==> src/rtl/vector_processor.sv <==
// Four-lane 8.8 fixed-point vector unit answering the shader start/done handshake.
// One shared 17x17 signed multiplier serves all lanes; LENGTH finishes with a bitwise restoring sqrt.
module vector_processor #(
    parameter int DATA_WIDTH   = 16,
    parameter int VECTOR_WIDTH = 4
) (
    input  logic                                 clk,
    input  logic                                 rst_n,
    input  logic                                 start,
    input  logic [3:0]                           operation,
    input  logic [VECTOR_WIDTH*DATA_WIDTH-1:0]   vec_a,
    input  logic [VECTOR_WIDTH*DATA_WIDTH-1:0]   vec_b,
    input  logic [DATA_WIDTH-1:0]                scalar,
    output logic                                 busy,
    output logic                                 done,
    output logic [VECTOR_WIDTH*DATA_WIDTH-1:0]   result,
    output logic                                 result_valid
);
    typedef enum logic [1:0] {IDLE, LANE, SQRT, DONE} state_t;

    localparam logic [3:0] OP_ADD = 4'd0, OP_SUB = 4'd1, OP_MUL = 4'd2, OP_DOT = 4'd3,
                           OP_SCALE = 4'd4, OP_LENGTH = 4'd5;

    state_t      state_q, state_d;
    logic [1:0]  lane_q, lane_d;
    logic [3:0]  iter_q, iter_d;
    logic [63:0] a_q, b_q;
    logic [15:0] s_q;
    logic [3:0]  op_q;
    logic [63:0] wres_q, wres_d, result_q, result_d;
    logic [33:0] acc_q, acc_d;
    logic [31:0] rad_q, rad_d;
    logic [19:0] rem_q, rem_d;
    logic [15:0] root_q, root_d;

    function automatic logic [15:0] lane_of(input logic [63:0] v, input logic [1:0] i);
        case (i)
            2'd0:    return v[63:48];
            2'd1:    return v[47:32];
            2'd2:    return v[31:16];
            default: return v[15:0];
        endcase
    endfunction

    function automatic logic [63:0] put_lane(input logic [63:0] v, input logic [1:0] i,
                                             input logic [15:0] x);
        logic [63:0] r;
        r = v;
        case (i)
            2'd0:    r[63:48] = x;
            2'd1:    r[47:32] = x;
            2'd2:    r[31:16] = x;
            default: r[15:0]  = x;
        endcase
        return r;
    endfunction

    // In IDLE the raw inputs feed the datapath so lane 0 is processed on the accept edge.
    logic               idle;
    logic [3:0]         cur_op;
    logic [63:0]        cur_a, cur_b;
    logic [15:0]        cur_s, mul_x, mul_y;
    logic [1:0]         cur_lane;
    logic               mul_signed, lane_op;
    logic signed [16:0] mx, my;
    logic signed [33:0] prod;
    logic [33:0]        acc_next;
    logic [63:0]        alu_res;
    logic [19:0]        rem_sh, trial;
    logic [15:0]        root_n;

    always_comb begin
        idle       = (state_q == IDLE);
        cur_op     = idle ? operation : op_q;
        cur_a      = idle ? vec_a : a_q;
        cur_b      = idle ? vec_b : b_q;
        cur_s      = idle ? scalar : s_q;
        cur_lane   = idle ? 2'd0 : lane_q;
        mul_signed = (cur_op == OP_DOT) || (cur_op == OP_LENGTH);
        lane_op    = (cur_op >= OP_MUL) && (cur_op <= OP_LENGTH);
        mul_x      = lane_of(cur_a, cur_lane);
        mul_y      = (cur_op == OP_SCALE)  ? cur_s :
                     (cur_op == OP_LENGTH) ? mul_x : lane_of(cur_b, cur_lane);
        mx         = $signed({mul_signed & mul_x[15], mul_x});
        my         = $signed({mul_signed & mul_y[15], mul_y});
        prod       = mx * my;
        acc_next   = (idle ? 34'd0 : acc_q) + prod;

        alu_res = '0;
        for (int i = 0; i < 4; i++) begin
            if (cur_op == OP_ADD)
                alu_res[i*16 +: 16] = cur_a[i*16 +: 16] + cur_b[i*16 +: 16];
            else if (cur_op == OP_SUB)
                alu_res[i*16 +: 16] = cur_a[i*16 +: 16] - cur_b[i*16 +: 16];
        end

        // One restoring step: bring down two radicand bits, try appending a 1 to the root.
        rem_sh = (rem_q << 2) | {18'd0, rad_q[31:30]};
        trial  = {2'b00, root_q, 2'b01};
        root_n = {root_q[14:0], (rem_sh >= trial)};
    end

    always_comb begin
        state_d  = state_q;
        lane_d   = lane_q;
        iter_d   = iter_q;
        wres_d   = wres_q;
        acc_d    = acc_q;
        rad_d    = rad_q;
        rem_d    = rem_q;
        root_d   = root_q;
        result_d = result_q;
        case (state_q)
            IDLE: begin
                if (start) begin
                    if (lane_op) begin
                        state_d = LANE;
                        lane_d  = 2'd1;
                        acc_d   = acc_next;
                        wres_d  = put_lane(wres_q, 2'd0, prod[23:8]);
                    end else begin
                        // Single-cycle ops are resolved here; DONE is their only busy cycle.
                        state_d  = DONE;
                        result_d = alu_res;
                    end
                end
            end
            LANE: begin
                lane_d = lane_q + 2'd1;
                acc_d  = acc_next;
                wres_d = put_lane(wres_q, lane_q, prod[23:8]);
                if (lane_q == 2'd3) begin
                    if (op_q == OP_LENGTH) begin
                        state_d = SQRT;
                        iter_d  = 4'd15;
                        rad_d   = (|acc_next[33:32]) ? 32'hFFFF_FFFF : acc_next[31:0];
                        rem_d   = '0;
                        root_d  = '0;
                    end else begin
                        state_d  = DONE;
                        result_d = (op_q == OP_DOT) ? {acc_next[23:8], 48'd0}
                                                    : put_lane(wres_q, 2'd3, prod[23:8]);
                    end
                end
            end
            SQRT: begin
                rad_d  = rad_q << 2;
                rem_d  = (rem_sh >= trial) ? (rem_sh - trial) : rem_sh;
                root_d = root_n;
                iter_d = iter_q - 4'd1;
                if (iter_q == 4'd0) begin
                    state_d  = DONE;
                    result_d = {root_n, 48'd0};
                end
            end
            default: state_d = IDLE;
        endcase
    end

    always_ff @(posedge clk or negedge rst_n) begin
        if (!rst_n) begin
            state_q  <= IDLE;
            lane_q   <= '0;
            iter_q   <= '0;
            a_q      <= '0;
            b_q      <= '0;
            s_q      <= '0;
            op_q     <= '0;
            wres_q   <= '0;
            result_q <= '0;
            acc_q    <= '0;
            rad_q    <= '0;
            rem_q    <= '0;
            root_q   <= '0;
        end else begin
            state_q  <= state_d;
            lane_q   <= lane_d;
            iter_q   <= iter_d;
            wres_q   <= wres_d;
            result_q <= result_d;
            acc_q    <= acc_d;
            rad_q    <= rad_d;
            rem_q    <= rem_d;
            root_q   <= root_d;
            if (idle && start) begin
                a_q  <= vec_a;
                b_q  <= vec_b;
                s_q  <= scalar;
                op_q <= operation;
            end
        end
    end

    assign busy         = (state_q != IDLE);
    assign done         = (state_q == DONE);
    assign result_valid = (state_q == DONE);
    assign result       = result_q;
endmodule
==> config.mk <==
export PLATFORM = asap7
export DESIGN_NAME = vector_processor
export DESIGN_NICKNAME = d
export VERILOG_FILES = /design/src/rtl/vector_processor.sv
export SDC_FILE = /design/constraint.sdc
export NUM_CORES = 2
export LEC_CHECK = 0
export BUFFER_PORTS_ARGS = -buffer_cell BUFx3_ASAP7_75t_R
export CORE_MARGIN = 1
export CORE_UTILIZATION = 45
export CORNER = TC
export DETAILED_ROUTE_END_ITERATION = 8
export PLACE_DENSITY = 0.66
export SLEW_MARGIN = 10
export SYNTH_ARGS = -nofsm -noshare
export SYNTH_HDL_FRONTEND = slang
export SYNTH_SLANG_ARGS = --single-unit
==> constraint.sdc <==
# times in ps, capacitances in fF
create_clock -name clk -period 1772 [get_ports clk]
set_input_delay 177.2 -clock clk [delete_from_list [all_inputs] [get_ports clk]]
set_output_delay 177.2 -clock clk [all_outputs]
set_load 2 [all_outputs]
==> asap7_excerpts/config.mk <==
# Excerpt of asap7/config.mk
# A value set with ?= is a default, which the design's own settings replace.
export DONT_USE_CELLS          = *x1p*_ASAP7* *xp*_ASAP7*
export DONT_USE_CELLS          += SDF* ICG*
export MIN_ROUTING_LAYER       ?= M2
export MIN_CLK_ROUTING_LAYER   ?= M4
export MAX_ROUTING_LAYER       ?= M7
==> asap7_excerpts/tech.lef <==
# Excerpt of asap7/lef/asap7_tech_1x_201209.lef
LAYER M1
  TYPE ROUTING ;
  DIRECTION VERTICAL ;
  PITCH 0.036 ;
  WIDTH 0.018 ;
END M1
LAYER M2
  TYPE ROUTING ;
  DIRECTION HORIZONTAL ;
  WIDTH 0.018 ;
  PITCH 0.045 0.036 ;
END M2
LAYER M3
  TYPE ROUTING ;
  DIRECTION VERTICAL ;
  PITCH 0.036 ;
  WIDTH 0.018 ;
END M3
LAYER M4
  TYPE ROUTING ;
  DIRECTION HORIZONTAL ;
  PITCH 0.048 ;
  WIDTH 0.024 ;
END M4
LAYER M5
  TYPE ROUTING ;
  DIRECTION VERTICAL ;
  PITCH 0.048 ;
  WIDTH 0.024 ;
END M5
LAYER M6
  TYPE ROUTING ;
  DIRECTION HORIZONTAL ;
  PITCH 0.064 ;
  WIDTH 0.032 ;
END M6
LAYER M7
  TYPE ROUTING ;
  DIRECTION VERTICAL ;
  PITCH 0.064 ;
  WIDTH 0.032 ;
  TYPE ROUTING ;
  DIRECTION VERTICAL ;
END M7
# Excerpt of asap7/lef/asap7sc7p5t_28_R_1x_220121a.lef
SITE asap7sc7p5t
  CLASS CORE ;
  SIZE 0.054 BY 0.270 ;
END asap7sc7p5t
==> asap7_excerpts/setRC.tcl <==
# Excerpt of asap7/setRC.tcl
# kohm/um and fF/um, for estimates until the routed wires are extracted.
set_layer_rc -layer M2 -resistance 4.62311E-02 -capacitance 1.84542E-01
set_layer_rc -layer M3 -resistance 3.63251E-02 -capacitance 1.53955E-01
set_layer_rc -layer M4 -resistance 2.03083E-02 -capacitance 1.89434E-01
set_layer_rc -layer M5 -resistance 1.93005E-02 -capacitance 1.71593E-01
set_layer_rc -layer M6 -resistance 1.18619E-02 -capacitance 1.76146E-01
set_layer_rc -layer M7 -resistance 1.25311E-02 -capacitance 1.47030E-01
set_wire_rc -signal -resistance 3.23151E-02 -capacitance 1.73323E-01
set_wire_rc -clock -resistance 5.13971E-02 -capacitance 1.44549E-01
==> asap7_excerpts/cells.lib <==
/* Parts of the Liberty data used for synthesis and timing (excerpt, values as in the source).
   Cells: for some kinds of gate, the type with the most instances after synthesis. It also covers
   part of the worst setup path after layout. Some of that path's arcs have their delay table, in
   full. Of an arc's conditions, only those that set its delay on the path are kept. The other
   tables are samples, cut to their first index points. All files have the units and conditions of
   the first. Other cells, attributes and tables are omitted. */
/* asap7/lib/NLDM/asap7sc7p5t_AO_RVT_TT_nldm_211120.lib.gz */
library (asap7sc7p5t_AO_RVT_TT_nldm_211120) {
  delay_model : table_lookup;
  capacitive_load_unit (1,ff);
  leakage_power_unit : "1pW";
  time_unit : "1ps";
  voltage_unit : "1V";
  nom_temperature : 25;
  nom_voltage : 0.7;
  operating_conditions (PVT_0P7V_25C) {
    process : 1;
    temperature : 25;
    voltage : 0.7;
  }
  lu_table_template (delay_template_7x7_x1) {
    variable_1 : input_net_transition;
    variable_2 : total_output_net_capacitance;
  }
  power_lut_template (power_template_7x7_x1) {
    variable_1 : input_transition_time;
    variable_2 : total_output_net_capacitance;
  }
  cell (AO21x1_ASAP7_75t_R) {
    area : 0.08748;
    leakage_power () {
      value : 121.333;
    }
    pin (Y) {
      direction : output;
      function : "(A1 * A2) + (B)";
      internal_power () {
        related_pin : "B";
        when : "(!A1 * !A2)";
        rise_power (power_template_7x7_x1) {
          index_1 ("5, 10");
          index_2 ("0.72, 1.44");
          values ( \
            "0.101072, 0.105126", \
            "0.096912, 0.100737" \
          );
        }
      }
    }
    pin (A1) {
      direction : input;
      capacitance : 0.556025;
    }
    pin (A2) {
      direction : input;
      capacitance : 0.57002;
    }
    pin (B) {
      direction : input;
      capacitance : 0.570737;
    }
  }
  cell (AO22x1_ASAP7_75t_R) {
    area : 0.13122;
    pin (Y) {
      direction : output;
      function : "(A1 * A2) + (B1 * B2)";
      timing () {
        related_pin : "B2";
        timing_sense : positive_unate;
        timing_type : combinational;
        when : "(!A1 * A2 * B1)";
        cell_rise (delay_template_7x7_x1) {
          index_1 ("5, 10, 20, 40, 80, 160, 320");
          index_2 ("0.72, 1.44, 2.88, 5.76, 11.52, 23.04, 46.08");
          values ( \
            "20.4686, 24.0851, 30.3757, 42.0767, 64.903, 110.341, 201.111", \
            "21.9957, 25.6786, 31.8615, 43.6085, 66.5274, 111.933, 202.706", \
            "25.1122, 28.6995, 35.01, 46.7221, 69.572, 115.023, 205.799", \
            "30.2377, 33.9196, 40.3092, 52.0595, 74.9167, 120.384, 211.162", \
            "37.1309, 40.9144, 47.3937, 59.2818, 82.3248, 127.866, 218.617", \
            "46.4157, 50.4368, 57.069, 68.9486, 91.9662, 137.744, 228.632", \
            "58.2418, 62.814, 69.8688, 81.9834, 104.684, 150.467, 241.987" \
          );
        }
      }
    }
    pin (A1) {
      direction : input;
      capacitance : 0.373286;
    }
    pin (A2) {
      direction : input;
      capacitance : 0.408576;
    }
    pin (B1) {
      direction : input;
      capacitance : 0.396932;
    }
    pin (B2) {
      direction : input;
      capacitance : 0.423442;
    }
  }
}
/* asap7/lib/NLDM/asap7sc7p5t_INVBUF_RVT_TT_nldm_220122.lib.gz */
library (asap7sc7p5t_INVBUF_RVT_TT_nldm_211120) {
  cell (INVx1_ASAP7_75t_R) {
    area : 0.04374;
    leakage_power () {
      value : 51.1588;
    }
    pin (Y) {
      direction : output;
      function : "!A";
    }
    pin (A) {
      direction : input;
      capacitance : 0.619928;
    }
  }
}
/* asap7/lib/NLDM/asap7sc7p5t_OA_RVT_TT_nldm_211120.lib.gz */
library (asap7sc7p5t_OA_RVT_TT_nldm_211120) {
  lu_table_template (delay_template_7x7_x1) {
    variable_1 : input_net_transition;
    variable_2 : total_output_net_capacitance;
  }
  cell (OA31x2_ASAP7_75t_R) {
    area : 0.2187;
    pin (Y) {
      direction : output;
      function : "(A1 * B1) + (A2 * B1) + (A3 * B1)";
      timing () {
        related_pin : "A2";
        timing_sense : positive_unate;
        timing_type : combinational;
        cell_rise (delay_template_7x7_x1) {
          index_1 ("5, 10, 20, 40, 80, 160, 320");
          index_2 ("1.44, 2.88, 5.76, 11.52, 23.04, 46.08, 92.16");
          values ( \
            "25.9342, 29.8794, 36.5484, 48.5606, 71.6299, 117.364, 208.609", \
            "27.3955, 31.3509, 38.0123, 50.0268, 73.1005, 118.835, 210.08", \
            "30.4807, 34.4155, 41.0801, 53.0934, 76.1798, 121.915, 213.168", \
            "36.6358, 40.5622, 47.238, 59.2366, 82.3456, 128.089, 219.346", \
            "45.9848, 50.0532, 56.8444, 68.9863, 92.1353, 137.89, 229.168", \
            "59.0798, 63.274, 70.3393, 82.4974, 105.714, 151.629, 243.003", \
            "77.3737, 82.2413, 89.6035, 101.966, 125.05, 170.859, 262.374" \
          );
        }
      }
    }
    pin (A1) {
      direction : input;
      capacitance : 0.881756;
    }
    pin (A2) {
      direction : input;
      capacitance : 0.886317;
    }
    pin (A3) {
      direction : input;
      capacitance : 1.06364;
    }
    pin (B1) {
      direction : input;
      capacitance : 0.5018;
    }
  }
}
/* asap7/lib/NLDM/asap7sc7p5t_SIMPLE_RVT_TT_nldm_211120.lib.gz */
library (asap7sc7p5t_SIMPLE_RVT_TT_nldm_211120) {
  lu_table_template (delay_template_7x7_x1) {
    variable_1 : input_net_transition;
    variable_2 : total_output_net_capacitance;
  }
  power_lut_template (power_template_7x7_x1) {
    variable_1 : input_transition_time;
    variable_2 : total_output_net_capacitance;
  }
  cell (NAND2x1_ASAP7_75t_R) {
    area : 0.08748;
    pin (Y) {
      direction : output;
      function : "(!A) + (!B)";
      timing () {
        related_pin : "B";
        timing_sense : negative_unate;
        timing_type : combinational;
        cell_fall (delay_template_7x7_x1) {
          index_1 ("5, 10, 20, 40, 80, 160, 320");
          index_2 ("0.72, 1.44, 2.88, 5.76, 11.52, 23.04, 46.08");
          values ( \
            "6.5223, 8.65977, 12.8212, 21.0656, 37.5115, 70.413, 136.198", \
            "8.14373, 10.2745, 14.4145, 22.6994, 39.1016, 72.107, 137.834", \
            "10.2158, 13.1088, 17.7457, 25.9856, 42.3784, 75.3163, 141.036", \
            "12.9037, 16.8992, 23.1671, 32.7547, 49.335, 82.1571, 147.899", \
            "15.9811, 21.3879, 30.0204, 43.0511, 62.8081, 95.4389, 161.352", \
            "19.2702, 26.6206, 38.4652, 56.308, 82.4591, 122.475, 188.335", \
            "21.6028, 31.7518, 47.6553, 72.2157, 108.6, 161.703, 241.635" \
          );
        }
      }
    }
    pin (A) {
      direction : input;
      capacitance : 0.990183;
    }
    pin (B) {
      direction : input;
      capacitance : 0.990331;
    }
  }
  cell (NOR2x1_ASAP7_75t_R) {
    area : 0.08748;
    leakage_power () {
      value : 82.0628;
    }
    pin (Y) {
      direction : output;
      function : "(!A * !B)";
      internal_power () {
        related_pin : "B";
        rise_power (power_template_7x7_x1) {
          index_1 ("5, 10");
          index_2 ("0.72, 1.44");
          values ( \
            "0.228081, 0.232551", \
            "0.22085, 0.227728" \
          );
        }
      }
    }
    pin (A) {
      direction : input;
      capacitance : 1.00136;
    }
    pin (B) {
      direction : input;
      capacitance : 1.01718;
    }
  }
}
======== The excerpt's cells in the synthesized netlist ========
instances and area
  library cell      count  area (um2)
  INVx1             687    30.049
  AO21x1            457    39.978
  NOR2x1            395    34.555
  NAND2x1           243    21.258
  OA31x2            15     3.280
  AO22x1            8      1.050
  other types (45)  2744   438.785
  all cells         4549   568.955

======== Slew, load and delay along the final worst setup path ========
Extracted parasitics: loads include the wires, and delays are computed at the effective capacitance, not at the whole load.
start of the path
  path type ............................... reg-to-reg
  clock arrival at the launching flip-flop .. 99.8 ps
arcs
  library cell     arc      transitions  wire delay to the input (ps)  input transition (ps)  load (fF)  arc delay (ps)
  DFFASRHQNx1      CLK->QN  rise->fall   0.0                           17.8                   2.32       68.0
  AND2x4           A->Y     fall->fall   0.1                           34.6                   49.07      41.6
  INVx6            A->Y     fall->rise   47.8                          169.4                  45.28      80.9
  BUFx6f           A->Y     rise->rise   11.0                          126.9                  41.10      53.9
  NAND2x1          B->Y     rise->fall   24.3                          103.0                  1.90       25.9
  OA21x2           B->Y     fall->fall   0.1                           33.5                   2.27       28.1
  AO222x2          B1->Y    fall->fall   0.2                           16.8                   1.12       43.2
  OA21x2           B->Y     fall->fall   0.2                           15.4                   2.37       22.3
  AO21x1           A2->Y    fall->fall   0.6                           16.1                   17.38      73.6
  NAND2x1          B->Y     fall->rise   5.1                           133.1                  1.61       39.8
  FAx1             CI->SN   rise->fall   0.1                           43.9                   1.91       70.8
  FAx1             A->CON   fall->rise   0.1                           61.0                   0.80       33.8
  [12 not listed]  --       --           --                            --                     --         --
  OR5x1            C->Y     rise->rise   1.3                           57.7                   0.65       32.4
  AND3x1           B->Y     rise->rise   0.0                           11.2                   8.45       55.9
  XNOR2x2          B->Y     rise->rise   1.2                           83.0                   3.80       47.4
  AND4x1           B->Y     rise->rise   0.4                           24.4                   0.74       32.3
  AO221x1          B2->Y    rise->rise   0.1                           15.0                   2.96       35.4
  AND3x1           A->Y     rise->rise   0.6                           34.5                   1.83       35.1
  OA31x2           A2->Y    rise->rise   0.2                           22.9                   1.34       31.1
  OA21x2           A2->Y    rise->rise   0.1                           14.9                   3.62       28.6
  AO22x1           B2->Y    rise->rise   0.4                           22.2                   2.61       34.3
  NOR3x1           C->Y     rise->fall   0.2                           29.1                   19.16      77.4
  AO221x1          B2->Y    fall->fall   7.3                           153.0                  1.27       60.1
  OAI21x1          B->Y     fall->rise   0.0                           18.8                   0.67       9.6
at the end point
  arrival time ............................ 1793.0 ps
  required time ........................... 1846.5 ps
  path slack .............................. 53.6 ps

==> summary.md <==
| Metric | Value |
|---|---|
| Status | finished with violations |
| Failing checks | max-slew violations |
| FP Rows | about 130 |
| Reg-to-reg slack, setup | about 54 ps |
| Layout Skew | 12.1 ps |
| Crit-path slowest cell | FAx1 |
| Starting DRC count in detailed routing | between 1000 and 1500 |
| CTS buffer count | 23 |
| Fin. Hold Viols | 0 |
| Worst-path clk slew | around 20 ps |
| CP Launch Type | register |
| Ys async rst share | 100% |
| Synthesized area per cell | ~0.13 sq um |
| Area leader, netlist | DFFASRHQNx1 |
| Xor/xnor cell area share of the yosys netlist | about a tenth |
| Hold depth | 1 |
| Ys Warns | 1 |
| Port Buffers | between 200 and 250 |
| Final setup viols | 0 |
| CTS tree | built |
| Area grow syn2layout | 6.37% |
| Required time worst endpoint | 1847 ps |
| Setup TNS | 0 ps |
| RR Endpoint | rad_q[11] |
| Vias per std cell | roughly 8.0 |
| Fin crit share | between 90% and 100% |
| Worst path buffer plus inverter count | 6 |
| Core box area | about 1300 sq um |
| Number of global-route vias before repair | 35990 |
| Gpl congestion | around 0.63 |
| Root buffer cell | BUFx8 |
| H-tree levels | 1 |
| HPWL after detailed placement | roughly 12 mm |
| Hold Path End | rad_q[1] |
| GRT Util Overall | between 10% and 20% |
| Crit path max fanout | 46 |
| Die X | approximately 38 um |
| Hold_buf cts | 0 |
| Compound-cell area share of the yosys netlist | 20.6% |
| Cell count of the worst reg-to-reg path | 34 |
| Starting Density | 45.3% |
| Post-route cell area | between 600 and 700 sq um |
| Tmin final | 1718 ps |
| Via count | 41724 |
| Clock Path Buffers | 3 |
| Share of layout cells above drive strength 1 | between 30% and 40% |
| Synth cell types | between 50 and 60 |
| DR DRC count | 0 |
| Filler instances | around 6500 |
| ANT cells | 0 |
| Kind of critical path | reg -> reg |
| Final Max Tran Viols | 61 |
| Seq/Total Area, Yosys | between 20% and 30% |
| Achievable frequency | approximately 580 MHz |
| Dpl cell area | roughly 590 sq um |
| Worst-Skew Late Latency | around 100 ps |
| Hold Startpoint | rad_q[1] |
| CTS resizes | 0 |
| GR Overflow Total | 0 |
| Most frequent CP cell | FAx1 |
| Synthesized instance count | 4549 |
| First-pass GRT wire length | roughly 22 mm |
| Share of the synthesized area in the top cell type | between 20 and 25% |
| Worst rel slew slack | -32.3% |
| Drt total wl | between 10 and 15 mm |
| Routed length per instance | 2.82 um |
| RSZ-0062 raised after global routing | false |
| Worst Hold Class | reg -> reg |
| Setup bufs post-CTS | 0 |
| Post-synthesis adder-cell area fraction | 15.0% |
| Antenna Nets Post-Route | 0 |
| Post-synthesis simple-gate area fraction | 19.9% |
| #FFs+latches synth | roughly 370 |
| Largest delay share family, worst path | simple AND/OR/NAND/NOR gates |
| Post-Syn Area | 569 sq um |
| Largest net degree at the start of global routing | 133 |
| MaxCap Viol Count | 0 |
| Max incr delay on CP | about 130 ps |
| IO Pins | roughly 220 |
| Slew @ Worst Pin | 423 ps |
| Synth area leaders | DFFASRHQNx1, FAx1, XNOR2x2 |
| Launching point of the worst reg2reg path | state_q[1] |
| Crit end category | register |
| 1st-pass router iterations | 5 |
| Die area | roughly 1400 sq um |
| Die Y | between 30 and 40 um |
| Arrival @ worst endpoint | approximately 1800 ps |
| Largest family of logic cells by synthesized area | compound AO/OA/AOI/OAI gates |
| Main flop type after synthesis | DFFASRHQNx1 |
| Final nets | 5337 |
| CTS sink count | 368 |
-- sequential cells by signal (all words and copies together), names as in the netlist --
register and flops:
s_q 16, iter_q 4, rem_q 18, b_q 64, root_q 16, result 64, a_q 64, rad_q 32
state_q 2, wres_q 48, acc_q 34, lane_q 2, op_q 4
-- through the flow --
step | hold WS [ps] | instances | setup WS [ps] | util (%)
2_1_floorplan | 54.0 | 4916 | 29.4 | -
3_3_place_gp | 55.3 | 5188 | 128 | 47.4
3_5_place_dp | 55.9 | 5188 | 112 | 47.4
4_1_cts | 55.4 | 5230 | 111 | 48.2
5_1_grt | 56.3 | 5231 | 17.4 | 48.2
6_report | 55.3 | 5231 | 53.6 | 48.2
-- how the worst max path moves through the flow --
stage                     from         to  cells after the start
finish              state_q[1]  rad_q[11]                     34
global route        state_q[1]  rad_q[11]                     34
CTS                 state_q[0]   rad_q[8]                     31
detailed placement  state_q[0]   rad_q[3]                     31
global placement    state_q[1]   rad_q[8]                     34
floorplan           state_q[1]  rad_q[24]                     48
-- area by class of cell --
type	count	area, sq um	share of cell area (%)
Multi-Input combinational cell	3167	375	62.0
Sequential cell	368	140	23.1
Inverter	689	30.3	5.00
Timing Repair Buffer	269	24.5	4.05
Tie cell	368	16.1	2.66
Tap cell	328	9.56	1.58
Clock buffer	33	8.63	1.43
Clock inverter	9	1.65	0.272
-- cells in the final DEF (no fill, tap or decap), types with 186 or more instances in the layout --
cell type    count
INVx1          687
AND2x2         295
BUFx3          258
XNOR2x2        270
FAx1           300
DFFASRHQNx1    368
NAND2x1        243
AO21x1         456
OA21x2         186
TIEHIx1        368
NOR2x1         395
-- synthesized netlist by cell type, types with 94 or more instances --
master,number
DFFASRHQNx1,368
MAJx2,183
AND3x1,98
XOR2x2,94
AO21x1,457
XNOR2x2,270
FAx1,300
INVx1,687
AND2x2,295
OA21x2,186
BUFx2,301
NOR2x1,395
NAND2x1,243
-- cell families after synthesis --
kind of cell | after synthesis
AO/OA/AOI/OAI | 1061
XOR/XNOR | 367
adder cells (fa/ha/maj) | 483
buffers and inverters | 1013
flip-flops | 368
other | 1
AND/OR/NAND/NOR | 1256
-- layer usage --
layer	share of wire, %	GRT usage, %	wire length, um
M6	0	0	0
M5	1.8	1.45	271
M4	17	5.36	2500
M3	44	22.6	6560
M7	0	0	0
M2	37	32.0	5440
Power is left out: the tool's default activity adds up to more than one toggle a clock period on the data nets, which glitch-free logic cannot reach.
